==> config.mk <==
export PLATFORM = ihp-sg13g2
export DESIGN_NAME = vend_fsm_param
export DESIGN_NICKNAME = d
export VERILOG_FILES = /design/src/rtl/vend_fsm_param.sv
export SDC_FILE = /design/constraint.sdc
export NUM_CORES = 1
export LEC_CHECK = 0
export BUFFER_PORTS_ARGS = -buffer_cell sg13g2_buf_1
export CAP_MARGIN = 5
export CORE_MARGIN = 22
export CORE_UTILIZATION = 50
export CTS_BUF_LIST = sg13g2_buf_4
export DETAILED_ROUTE_END_ITERATION = 12
export PLACE_DENSITY_LB_ADDON = 0.25
export SLEW_MARGIN = 0
export SYNTH_ARGS = -nofsm -noshare
export SYNTH_HDL_FRONTEND = slang
export SYNTH_SLANG_ARGS = --single-unit
==> constraint.sdc <==
create_clock -name clock -period 1.45 [get_ports clock]
set_clock_uncertainty 0.15 [all_clocks]
set_input_delay 0 -clock clock [delete_from_list [all_inputs] [get_ports clock]]
set_output_delay 0 -clock clock [all_outputs]
set_load 0.01 [all_outputs]
==> src/rtl/vend_fsm_param.sv <==
// Vending controller: 10/20 coin credit, per-item prices, paced change.
// Optional idle-credit refund timer under VEND_TIMEOUT_REFUND_EN.
module vend_fsm_param #(
  parameter int NUM_ITEMS = 4,
  parameter int CREDIT_W = 6,
  parameter int MAX_CREDIT = 5,
  parameter logic [NUM_ITEMS*CREDIT_W-1:0] ITEM_PRICES =
    {6'd4, 6'd4, 6'd3, 6'd3},
  parameter int TIMEOUT_CYCLES = 1000
) (
  input  logic                 clock,
  input  logic                 reset,
  input  logic [1:0]           coin,
  input  logic                 cancel,
  input  logic [NUM_ITEMS-1:0] choice,
  output logic [NUM_ITEMS-1:0] vend,
  output logic [CREDIT_W-1:0]  credit,
  output logic [NUM_ITEMS-1:0] avail,
  output logic                 change_pulse,
  output logic                 coin_reject,
  output logic                 busy
);

  typedef enum logic [1:0] {
    IDLE,
    CREDIT,
    VEND,
    CHANGE
  } state_t;

  state_t state, state_n;
  logic [CREDIT_W-1:0]  credit_n;
  logic [NUM_ITEMS-1:0] sel, sel_n;
  logic                 reject_n;
  logic [CREDIT_W-1:0]  coin_val;
  logic [CREDIT_W:0]    sum;
  logic                 coin_fits;
  logic                 choice_1h;
  logic                 choice_ok;
  logic                 to_hit;

  if (MAX_CREDIT >= (1 << CREDIT_W) || TIMEOUT_CYCLES < 2)
  begin : g_bad_cfg
    $error("vend_fsm_param: bad parameters");
  end

  function automatic logic [CREDIT_W-1:0] price_of(
    input logic [NUM_ITEMS-1:0] oh
  );
    price_of = '0;
    for (int i = 0; i < NUM_ITEMS; i++)
      if (oh[i])
        price_of |= ITEM_PRICES[i*CREDIT_W +: CREDIT_W];
  endfunction

  always_comb begin
    coin_val = '0;
    if (coin == 2'b01) coin_val = CREDIT_W'(1);
    if (coin == 2'b10) coin_val = CREDIT_W'(2);
  end

  assign sum = {1'b0, credit} + {1'b0, coin_val};
  assign coin_fits = (coin_val != '0) &&
                     (sum <= (CREDIT_W+1)'(MAX_CREDIT));
  assign choice_1h = (choice != '0) &&
                     ((choice & (choice - NUM_ITEMS'(1))) == '0);
  assign choice_ok = choice_1h && (price_of(choice) <= credit);

`ifdef VEND_TIMEOUT_REFUND_EN
  localparam int TO_W = $clog2(TIMEOUT_CYCLES);
  logic [TO_W-1:0] to_cnt;

  // Held at zero outside CREDIT, so entry to CREDIT starts from zero.
  always_ff @(posedge clock) begin
    if (reset)
      to_cnt <= '0;
    else if (state != CREDIT || coin != 2'b00)
      to_cnt <= '0;
    else
      to_cnt <= to_cnt + TO_W'(1);
  end

  assign to_hit = (state == CREDIT) &&
                  (to_cnt == TO_W'(TIMEOUT_CYCLES - 1));
`else
  assign to_hit = 1'b0;
`endif

  always_comb begin
    state_n  = state;
    credit_n = credit;
    sel_n    = sel;
    reject_n = 1'b0;
    unique case (state)
      IDLE: begin
        if (coin_val != '0) begin
          credit_n = coin_val;
          state_n  = CREDIT;
        end else if (coin == 2'b11) begin
          reject_n = 1'b1;
        end
      end
      CREDIT: begin
        if (cancel) begin
          state_n  = CHANGE;
          reject_n = (coin != 2'b00);
        end else if (choice_ok) begin
          sel_n    = choice;
          state_n  = VEND;
          reject_n = (coin != 2'b00);
        end else if (coin != 2'b00) begin
          if (coin_fits) credit_n = sum[CREDIT_W-1:0];
          else           reject_n = 1'b1;
        end else if (to_hit) begin
          state_n = CHANGE;
        end
      end
      VEND: begin
        credit_n = credit - price_of(sel);
        state_n  = (credit_n != '0) ? CHANGE : IDLE;
        sel_n    = '0;
        reject_n = (coin != 2'b00);
      end
      CHANGE: begin
        credit_n = credit - CREDIT_W'(1);
        if (credit == CREDIT_W'(1)) state_n = IDLE;
        reject_n = (coin != 2'b00);
      end
      default: state_n = IDLE;
    endcase
  end

  always_ff @(posedge clock) begin
    if (reset) begin
      state       <= IDLE;
      credit      <= '0;
      sel         <= '0;
      coin_reject <= 1'b0;
    end else begin
      state       <= state_n;
      credit      <= credit_n;
      sel         <= sel_n;
      coin_reject <= reject_n;
    end
  end

  always_comb begin
    avail = '0;
    for (int i = 0; i < NUM_ITEMS; i++)
      avail[i] = (state == CREDIT) &&
                 (ITEM_PRICES[i*CREDIT_W +: CREDIT_W] <= credit);
  end

  assign vend         = (state == VEND) ? sel : '0;
  assign change_pulse = (state == CHANGE);
  assign busy         = (state == VEND) || (state == CHANGE);

endmodule

==> Yosys cells after proc, flatten, opt, wreduce, memory -nomap -nowiden <==
Cells that the tools add are included.
{ "op_classes": {"bitwise": 1, "n_lt_le_gt_ge": 4, "div": 0, "n_mul": 0, "reduce_logical": 17, "n_mux": 34, "eq_ne": 15, "addsub": 4, "shift": 0} }
{ "op_table": {"columns": ["op", "count"], "rows": [
  ["$mux 6", 6],
  ["$pmux 6 s4", 1],
  ["$mux 2", 10],
  ["$mux 3", 4],
  ["$mux 4", 3],
  ["$ne 2x2->1 const B", 6],
  ["$reduce_bool 6->1", 2],
  ["$eq 2x2->1 const B", 4],
  ["$pmux 2 s4", 1],
  ["$pmux 4 s2", 1],
  ["$add 6x6->7", 1],
  ["$le 7x3->1 const B", 1],
  ["$mux 1", 7],
  ["$eq 6x1->1 const B", 1],
  ["$le 2x6->1 const A", 1],
  ["$le 3x6->1 const A", 1],
  ["$le 6x6->1", 1],
  ["$reduce_and 3->1", 2],
  ["$sub 6x1->6 const B", 1],
  ["$sub 6x6->6", 1],
  ["$logic_and 1x1->1", 5],
  ["$reduce_and 5->1", 1],
  ["$and 4x4->4", 1],
  ["$eq 2x1->1 const B", 2],
  ["other kinds (10)", 11]
]} }
{ "word_totals": {"in_bits": 9, "n_memories": 0, "rom_bits": 0, "out_inout_bits": 17, "register_bits": 13, "latchBits": 0, "ramBits": 0} }

==> Longest topological paths before layout <==
Gate-level depths: netlist of run 1.
{ "depth": {"word_depth": 11, "mapped_depth": 8} }

==> Worst setup path after synthesis of run 1 <==
Ideal clock, no wire load.
{ "synth_path": {"kind": "register to register", "start": "register credit[0]", "end": "register state[0]", "setup_time_ps": 136, "t_required_ps": 1164, "stages_incl_launch_ff": 7, "setup_slack_ps": 135, "synth_period_minus_slack_ps": 1315, "n_path_buf": 1, "arrival_ps": 1029, "cell_sequence": "dfrbpq_1 -> buf_8 -> a221oi_1 -> o21ai_1 -> xnor2_1 -> a221oi_1 -> a221oi_1"} }
{ "synth_between": {"elab_chain_cells": 4, "word_cells_on_any_way": 10, "cone_classes": "add/sub: 1; order compare: 1; eq/ne: 3; mux: 2; reduce/logical: 3"} }
{ "synth_lines": {"columns": ["element", "line", "text"], "rows": [
  ["from (decl)", "17", "output logic [CREDIT_W-1:0] credit,"],
  ["from (signal assigned)", "141", "credit <= credit_n;"],
  ["$sub 6x6->6 or $le 6x6->1 (tied branches)", "119, 67", null],
  ["$reduce_bool 6->1 or $logic_and 1x1->1 (tied branches)", "120, 67", null],
  ["$mux 2 or $ne 3x3->1 (tied branches)", null, null],
  ["$pmux 2 s4 or $reduce_and 3->1 (tied branches)", null, null],
  ["to (signal assigned)", "140", "state <= state_n;"],
  ["to (decl)", "31", "state_t state, state_n;"]
]} }
Several ways; a longest one is shown, not always the timed one.
A chain may end at the register's enable or synchronous reset.

==> Worst setup path in the final report of run 1 <==
{ "layout_path": {"start": "input coin[1]", "end": "register credit[1]"} }
{ "layout_between": {"elab_chain_cells": 9, "word_cells_on_any_way": 19, "cone_classes": "add/sub: 1; order compare: 1; eq/ne: 5; mux: 8; reduce/logical: 4"} }
{ "layout_lines": {"columns": ["element", "line", "text"], "rows": [
  ["from (decl)", "13", "input logic [1:0] coin,"],
  ["branches (longest 9 deep; another with $add 6x6->7)", null, null]
]} }
Parallel ways; which one is timed is not known. The select of a mux whose other input is x is not followed.

==> qor.yml, run 1 <==
detailed_routing:
  finalWirelength_um: 5800
  wire_per_inst_um: 22.7
  vias: 1568
  firstDrtPassIters: 4
  drtIter0Drc: 172
  ant_nets: 0
  post-route-drc-count: 0
  vias_per_cell: 6.15
global_routing:
  grt_pass1_vias: 1508
  grt_overflow: 0
  grt_start_max_net_pins: 9
  antenna_found_initial: 0
  grt_usage_pct: 6.38
  grt_first_pass_wirelength_um: 9130
finish:
  fill_cells: 271
  final_cell_area_mm2: 0.00293
  layout_commonest_cell: "buf_1"
  diodes: 0
  nNetsFinal: 265
  drive_gt1_share_pct: 8.63
  multi_input_area_mm2: 0.00157
  final_cells: 255
  regArea_um2: 644
  syn2layout_area_growth_pct: 24.1
  layout_common_cells: "50 x buf_1, 17 x nor2_1, 17 x o21ai_1, 16 x nand2_1, 14 x a21oi_1"
clock_tree:
  htree_levels: 1
  cts_buffers: 3
  clockRootBuffer: "buf_4"
  cts_tree: "built"
  cts.sinks: 13
  cts_buffer_depth: 2
  cts.clk_slew.worst_paths_ns: 0.06
  clock_latency_ns: 0.18
place:
  io_buffers: 25
  post-place-ws_ns: 0.00427
  dp_cells: 237
  dpl-instance-area_mm2: 0.00266
  gp_congestion: 0.495
  post-dp-hpwl_um: 4530
timing:
  fin_crit_ns: 1.46
  finalHoldViolations: 0
  slew_headroom_pct: 90.9
  max_freq_mhz: 687
  fin_setup_tns_ns: -0.00570
  maxSlewViolCount: 0
  worst_slack_ns: -0.00570
  fin_crit_sh_pct: 100
  drv_fanout: 0
  tightest_slew_ns: 0.228
  setup_violations: 1
run_status:
  violations: "setup timing"
  status: "finished with violations"
worst_setup_path:
  cp-start-kind: "input pin"
  crit_type: "in -> reg"
  worstPathMaxFanout: 6
  crit_required_ns: 1.35
  end_kind: "flip-flop"
  crit_arrival_ns: 1.36
power:
  peakVddDrop_mv: 1.42
  pwr-share-clk_pct: 17.5
  swShare_pct: 26.8
  leakagePower_nw: 119
  p_comb_share_pct: 28.4
  p_int_mw: 0.704
  p_per_area_mw_per_mm2: 328
  seqPwrFrac_pct: 54.1
  switchingPower_mw: 0.257
die:
  die_w_um: 113
  die_y_um: 113
  ios: 26
  nWellTaps: 0
  floorplan.initialDensity_pct: 50.6
  dieArea_mm2: 0.0127
  num_rows: 18
  fp.coreArea_mm2: 0.00467
synthesis:
  synth.distinct_cells: 31
  yosysSeqAreaShare_pct: 26.9
  synth-main-ff-cell: "dfrbpq_1"
  synth-seq-cells: 13
  yosysWarnings: 1
  syn_area_per_cell_um2: 12.6
  synth.cell_area_mm2: 0.00236
  synth_cells: 188
min_path:
  min_path_type: "in -> reg"
job:
  cap_violations: 0
[sequential cells by signal, indices dropped and copies added, names as in the netlist]
signal       flops
sel              4
coin_reject      1
state            2
credit           6
[power by group through the flow]
stage	Sequential [mW]	Clock (mW)	Combinational, mW
after global routing	0.521	0.188	0.300
final	0.520	0.168	0.273
after global placement	0.525	0	0.244
after CTS	0.518	0.175	0.261
after detailed placement	0.526	0	0.247
after floorplan	0.527	0	0.187
[cells in the mapped netlist, drive strengths merged, types with 5 or more instances]
master	count	area [um2]
nor3	7	63.5
and2	8	72.6
buf	13	156
nand2	16	116
a21oi	15	136
inv	6	32.7
nand3	5	45.4
dfrbpq	13	637
a21o	9	114
nand3b	6	76.2
a22oi	5	54.2
or2	6	54.4
nor2b	10	94.3
nand2b	8	72.6
o21ai	17	154
a221oi	7	102
nor2	20	152
[logic make-up (layout without fill, tap and decap cells)]
family / Yosys count / count (layout) / synth area share [%]
compound gates: 53 / 53 / 23.7
xor+xnor: 4 / 4 / 2.46
buf+inv: 19 / 74 / 7.98
flops: 13 / 13 / 26.9
mux: 3 / 3 / 2.30
other cells: 1 / 13 / 0.307
simple gates: 95 / 95 / 36.3
[worst max-delay path, stage by stage]
cell and delay [ns]:
dlygate4sd3_1 0.36, buf_1 0.12, nand3b_1 0.21, and3_1 0.13
o21ai_1 0.13, o21ai_1 0.11, buf_2 0.11, a21o_1 0.11
a21oi_1 0.09
[repair_timing]
| action | 4_1_cts | 5_1_grt |
|---|---|---|
| pin swaps | 1 | 12 |
| setup buffers | 0 | 8 |
| hold buffers | 8 | 0 |
| gates resized for setup | 0 | 16 |
| endpoints found under the setup margin | 1 | 10 |
| endpoints found under the hold margin | 10 | 0 |
[path summary, 6_finish.rpt]
| kind | startpoint | to | slack (ns) | cells past startpoint |
|---|---|---|---|---|
| worst max-delay path | coin[1] | credit[1]$_SDFFE_PP0P_ | -0.006 | 9 |
| worst min register to register | sel[2]$_SDFFE_PP0P_ | sel[2]$_SDFFE_PP0P_ | 0.20 | 2 |
| worst max register to register | credit[1]$_SDFFE_PP0P_ | credit[0]$_SDFFE_PP0P_ | 0.02 | 8 |
| worst min-delay path | choice[1] | sel[1]$_SDFFE_PP0P_ | 0.04 | 3 |
[per-stage QoR]
stage | utilization (%) | total power [mW] | hold slack [ns]
6_report | 62.8 | 0.961 | 0.0400
5_1_grt | 62.8 | 1.01 | 0.0514
4_1_cts | 60.8 | 0.954 | 0.0657
3_5_place_dp | 57.0 | 0.773 | 0.0825
3_3_place_gp | 57.0 | 0.769 | 0.0705
2_1_floorplan | - | 0.715 | -0.0913
[cell type report]
cell class                      count  share of cell area, %
Clock buffer                        3                   1.48
Clock inverter                      1                  0.186
Inverter                            6                   1.11
Multi-Input combinational cell    155                   53.5
Sequential cell                    13                   22.0
Tie cell                           13                   3.22
Timing Repair Buffer               64                   18.6
[layer usage]
metal | track usage (%) | wire (um) | vias up | share of wire [%]
Metal5 | 0 | 0 | - | 0
Metal4 | 0.699 | 478 | 0 | 8.2
Metal3 | 9.17 | 2380 | 78 | 41
Metal2 | 16.8 | 2940 | 700 | 51
Metal1 | - | - | 790 | -
(Power assumes the default switching activity.)
==> run 2: changes to the inputs <==
Settings changed: CORE_MARGIN 22 to default, PLACE_DENSITY from default to 0.76, PLACE_DENSITY_LB_ADDON 0.25 to default.
==> run 2 against run 1 <==
Net effect:
- the run still ends with setup timing unresolved
- power decreased by 0.23%
- global-route usage increased by 0.68 points
- sequential share of layout area increased by 0.13 points
- sequential cell count is the same
- fmax is 1.4% lower
- via count fell by 0.38%
- hold slack better by 0.0042 ns
- setup slack worse by 0.021 ns
- largest power group unchanged
- register-to-register slack worse by 0.05 ns
- clock power decreased by 3%
- final cell count fell by 0.39%
- critical endpoint is now state[0]$_SDFFE_PP0P_
==> qor.yml, run 2 (synthesis results as in run 1) <==
worst_setup_path:
  crit_arrival_ns: 1.38
  critPathBufInv: 0
  crit_type: "reg -> reg"
  crit_top_cell: "a221oi_1"
  worstPathMaxFanout: 4
  cp_top_family: "compound AO/OA/AOI/OAI gates"
  critical_path.cell_chain: "nor2_2, a221oi_1, o21ai_1, xnor2_1, a221oi_1, a221oi_1"
  crit_slowest_cell: "a221oi_1"
  slowest_delay_ns: 0.25
  end_kind: "flip-flop"
  cp-start-kind: "flip-flop"
  crit_required_ns: 1.35
timing:
  slew_headroom_pct: 90.1
  finalHoldViolations: 0
  holdWs_ns: 0.0442
  fin_crit_ns: 1.48
  max_freq_mhz: 677
  setup_violations: 2
  fin_crit_sh_pct: 102
  tightest_slew_ns: 0.249
  maxSlewViolCount: 0
  drv_fanout: 0
  worst_slack_ns: -0.0267
min_path:
  min_path_type: "in -> reg"
die:
  fp.coreArea_mm2: 0.00438
  dieArea_mm2: 0.0108
  floorplan.initialDensity_pct: 54.0
  nWellTaps: 0
  die_y_um: 104
  die_w_um: 104
  num_rows: 17
  ios: 26
power:
  switchingPower_mw: 0.254
  leakagePower_nw: 103
  p_comb_share_pct: 28.6
  seqPwrFrac_pct: 54.4
  p_per_area_mw_per_mm2: 330
  peakVddDrop_mv: 5.11
  p_int_mw: 0.705
  pwr-share-clk_pct: 17.0
  swShare_pct: 26.5
  power_mw: 0.959
finish:
  layout_commonest_cell: "buf_1"
  layout_common_cells: "46 x buf_1, 17 x o21ai_1, 16 x nor2_1, 16 x nand2_1, 15 x a21oi_1"
  top_regs: "credit (6), sel (4), state (2)"
  final_cell_area_mm2: 0.00291
  drive_gt1_share_pct: 8.66
  syn2layout_area_growth_pct: 23.0
  largest_register_ffs: 6
  max_flop_register: "credit"
  diodes: 0
  nNetsFinal: 264
clock_tree:
  cts.sinks: 13
  cts.clk_slew.worst_paths_ns: 0.05
  cts_tree: "built"
  htree_levels: 1
  cts_buffers: 3
  clock_latency_ns: 0.18
  clockRootBuffer: "buf_4"
  cts_buffer_depth: 2
detailed_routing:
  drtIter0Drc: 295
  firstDrtPassIters: 4
  vias_per_cell: 6.15
  wire_per_inst_um: 22.1
  post-route-drc-count: 0
  finalWirelength_um: 5610
  ant_nets: 0
  vias: 1562
place:
  io_buffers: 25
  post-dp-hpwl_um: 4300
  gp_congestion: 0.475
  dpl-instance-area_mm2: 0.00267
global_routing:
  antenna_found_initial: 0
  grt_start_max_net_pins: 9
  grt_pass1_vias: 1412
  grt_usage_pct: 7.06
  grt_first_pass_wirelength_um: 8640
  grt_overflow: 0
run_status:
  violations: "setup timing"
  status: "finished with violations"
job:
  cap_violations: 0
[run 2: through the flow]
step / TNS, ns / utilization, % / worst slack [ns] / cells
CTS: 0 / 65.1 / 0.0152 / 250
finish: -0.0449 / 66.4 / -0.0267 / 254
floorplan: 0 / - / 0.135 / 200
global placement: 0 / 61.0 / 0.0624 / 238
global route: -0.275 / 66.4 / -0.0834 / 254
detailed placement: 0 / 61.0 / 0.0329 / 238
[run 2: cell type report]
cell class	count	area, um2
Multi-Input combinational cell	155	1550
Fill cell	251	1470
Sequential cell	13	642
Timing Repair Buffer	63	541
Tie cell	13	94.3
Clock buffer	3	43.5
Inverter	6	32.7
Clock inverter	1	5.44
[run 2: final timing paths]
path	startpoint	to	slack, ns	cells past startpoint
worst max-delay path	sel[2]$_SDFFE_PP0P_	state[0]$_SDFFE_PP0P_	-0.03	6
worst min-delay path	choice[1]	sel[1]$_SDFFE_PP0P_	0.04	3
worst max register to register	sel[2]$_SDFFE_PP0P_	state[0]$_SDFFE_PP0P_	-0.03	6
worst min register to register	sel[3]$_SDFFE_PP0P_	sel[3]$_SDFFE_PP0P_	0.19	2
[run 2: power groups by stage]
stage,clock (mW),combinational [mW],sequential [mW]
finish,0.163,0.274,0.521
detailed placement,0,0.246,0.528
global placement,0,0.242,0.527
global route,0.184,0.302,0.522
floorplan,0,0.187,0.527
CTS,0.172,0.260,0.520
[run 2: worst min-delay path, stage by stage]
cell,delay [ns]
dlygate4sd2_1,0.23
nand2_1,0.05
a21oi_1,0.06
[run 2: repair_timing]
item | in CTS | in global routing
hold buffers | 8 | 0
endpoints found under the hold margin | 10 | 0
endpoints found under the setup margin | 0 | 11
setup buffers | 0 | 9
resized for setup | 0 | 15
[run 2: layer usage]
layer | up-vias | GRT usage (%) | wire, um
Metal2 | 704 | 19.2 | 2870
Metal5 | - | 0 | 0
Metal4 | 0 | 0.0455 | 405
Metal1 | 788 | - | -
Metal3 | 70 | 10.2 | 2340
==> run 3: changes to the inputs <==
Clock period 1.45 ns to 1.9 ns, I/O delays scaled along.
==> run 3 against run 2 <==
Net effect:
- the run now ends clean
- final cell count fell by 6.3%
- first-iteration DRC count fell by 48%
- setup slack improved by 0.33 ns
- non-clock buffer count fell by 16
- sequential power fell by 23%
- critical path depth rose by 3
- via count fell by 4.4%
- core utilization fell by 3.4 points
- clock power fell by 25%
- power fell by 26%
- critical path type is now in -> reg
- critical endpoint is now credit[2]$_SDFFE_PP0P_
- largest power group unchanged
==> qor.yml, run 3 (synthesis results as in run 1) <==
die:
  die_y_um: 104
  ios: 26
  nWellTaps: 0
  die_w_um: 104
  floorplan.initialDensity_pct: 54.0
  num_rows: 17
  dieArea_mm2: 0.0108
  fp.coreArea_mm2: 0.00438
global_routing:
  grt_start_max_net_pins: 9
  grt_overflow: 0
  antenna_found_initial: 0
  gr-max-usage-layer: "Metal2"
  use_metal4_pct: 0.546
  grt_pass1_vias: 1474
  grt_first_pass_wirelength_um: 8560
  grt_usage_pct: 6.87
  gr-usage-metal2_pct: 18.2
  metal3_usage_pct: 9.91
timing:
  setup_violations: 0
  finalHoldViolations: 0
  drv_fanout: 0
  rsz0062_at_grt: "false"
  holdWs_ns: 0.207
  tightest_slew_ns: 0.430
  worst_slack_ns: 0.307
  fin_setup_tns_ns: 0
  fin_crit_sh_pct: 83.8
  max_freq_mhz: 628
  slew_headroom_pct: 82.8
  maxSlewViolCount: 0
  fin_crit_ns: 1.59
clock_tree:
  cts.clk_slew.worst_paths_ns: 0.05
  cts_buffers: 3
  htree_levels: 1
  clockRootBuffer: "buf_4"
  cts.sinks: 13
  cts_resized: 0
  cts_buffer_depth: 2
  clock_latency_ns: 0.18
  cts_tree: "built"
power:
  switchingPower_mw: 0.185
  p_per_area_mw_per_mm2: 258
  power_mw: 0.711
  peakVddDrop_mv: 1.30
  seqPwrFrac_pct: 56.3
  swShare_pct: 26.0
  leakagePower_nw: 109
  p_int_mw: 0.526
  p_comb_share_pct: 26.6
  pwr-share-clk_pct: 17.1
finish:
  fill_cells: 257
  final_cells: 238
  largest_register_ffs: 6
  top_regs: "credit (6), sel (4), state (2)"
  final_util_pct: 63.0
  layout_commonest_cell: "buf_1"
  final_cell_area_mm2: 0.00276
  nNetsFinal: 248
  diodes: 0
  layout_common_cells: "39 x buf_1, 18 x nor2_1, 17 x o21ai_1, 16 x nand2_1, 15 x a21oi_1"
  syn2layout_area_growth_pct: 16.7
  max_flop_register: "credit"
  drive_gt1_share_pct: 2.94
place:
  dp_cells: 226
  post-place-ws_ns: 0.385
  dpl-instance-area_mm2: 0.00258
  io_buffers: 25
  gp_congestion: 0.491
  post-dp-hpwl_um: 4110
job:
  cap_violations: 0
detailed_routing:
  post-route-drc-count: 0
  wire_per_inst_um: 21.5
  finalWirelength_um: 5120
  vias_per_cell: 6.28
  vias: 1494
  ant_nets: 0
  drtIter0Drc: 152
  firstDrtPassIters: 4
worst_setup_path:
  reg2reg_slack_ns: 0.33
  crit_type: "in -> reg"
  reg2reg_to: "state[0]$_SDFFE_PP0P_"
  crit_required_ns: 1.81
  critPathCapture: "credit[2]$_SDFFE_PP0P_"
  end_kind: "flip-flop"
  startpoint: "choice[2]"
  crit_arrival_ns: 1.50
  cp-start-kind: "input pin"
  worstPathMaxFanout: 5
  rr_startpoint: "credit[2]$_SDFFE_PP0P_"
  r2r_cells: 7
run_status:
  status: "completed"
min_path:
  min_path_type: "reg -> reg"
==> run 3: cell count changes in the layout (fill, tap and decap cells not counted), sizes merged <==
cell,delta
buf,-16
dlygate4sd2,-3
dlygate4sd3,+3
==> run 3: worst min path at each step <==
stage | to | cells after the start | slack, ns | startpoint
final | sel[3]$_SDFFE_PP0P_ | 2 | 0.21 | sel[3]$_SDFFE_PP0P_
after CTS | sel[0]$_SDFFE_PP0P_ | 2 | 0.21 | sel[0]$_SDFFE_PP0P_
after global placement | sel[1]$_SDFFE_PP0P_ | 3 | 0.07 | choice[1]
after detailed placement | sel[1]$_SDFFE_PP0P_ | 3 | 0.08 | choice[1]
after global routing | sel[0]$_SDFFE_PP0P_ | 2 | 0.23 | sel[0]$_SDFFE_PP0P_
after floorplan | coin_reject$_SDFF_PP0_ | 1 | -0.09 | reset
==> run 3: power groups by stage <==
stage	clock, mW	combinational, mW	sequential (mW)
after global routing	0.138	0.211	0.401
after global placement	0	0.173	0.404
after CTS	0.127	0.187	0.400
after detailed placement	0	0.176	0.405
after floorplan	0	0.143	0.403
final	0.122	0.189	0.400
==> run 3: metal layers <==
metal | part of all wire (%) | vias up | wire length [um]
Metal2 | 49 | 663 | 2510
Metal3 | 43 | 72 | 2220
Metal4 | 7.7 | 2 | 392
Metal1 | - | 757 | -
Metal5 | 0.020 | - | 1
==> run 3: cell type report <==
| class | instances | area (um2) | share of cell area (%) |
|---|---|---|---|
| multi-input combinational | 155 | 1530 | 55.5 |
| sequential | 13 | 637 | 23.1 |
| timing repair buffer | 47 | 414 | 15.0 |
| tie | 13 | 94.3 | 3.42 |
| clock buffer | 3 | 43.5 | 1.58 |
| inverter | 6 | 32.7 | 1.18 |
| clock inverter | 1 | 5.44 | 0.197 |
==> run 3: critical path, stage by stage <==
cell	delay, ns
dlygate4sd3_1	0.36
buf_1	0.11
nor2b_1	0.10
o21ai_1	0.18
a221oi_1	0.15
o21ai_1	0.24
buf_1	0.18
a21o_1	0.13
o21ai_1	0.04
==> run 3: repair_timing <==
action,in CTS,in global routing
hold buffers,8,0
hold endpoints to repair,10,0
setup buffers,0,0
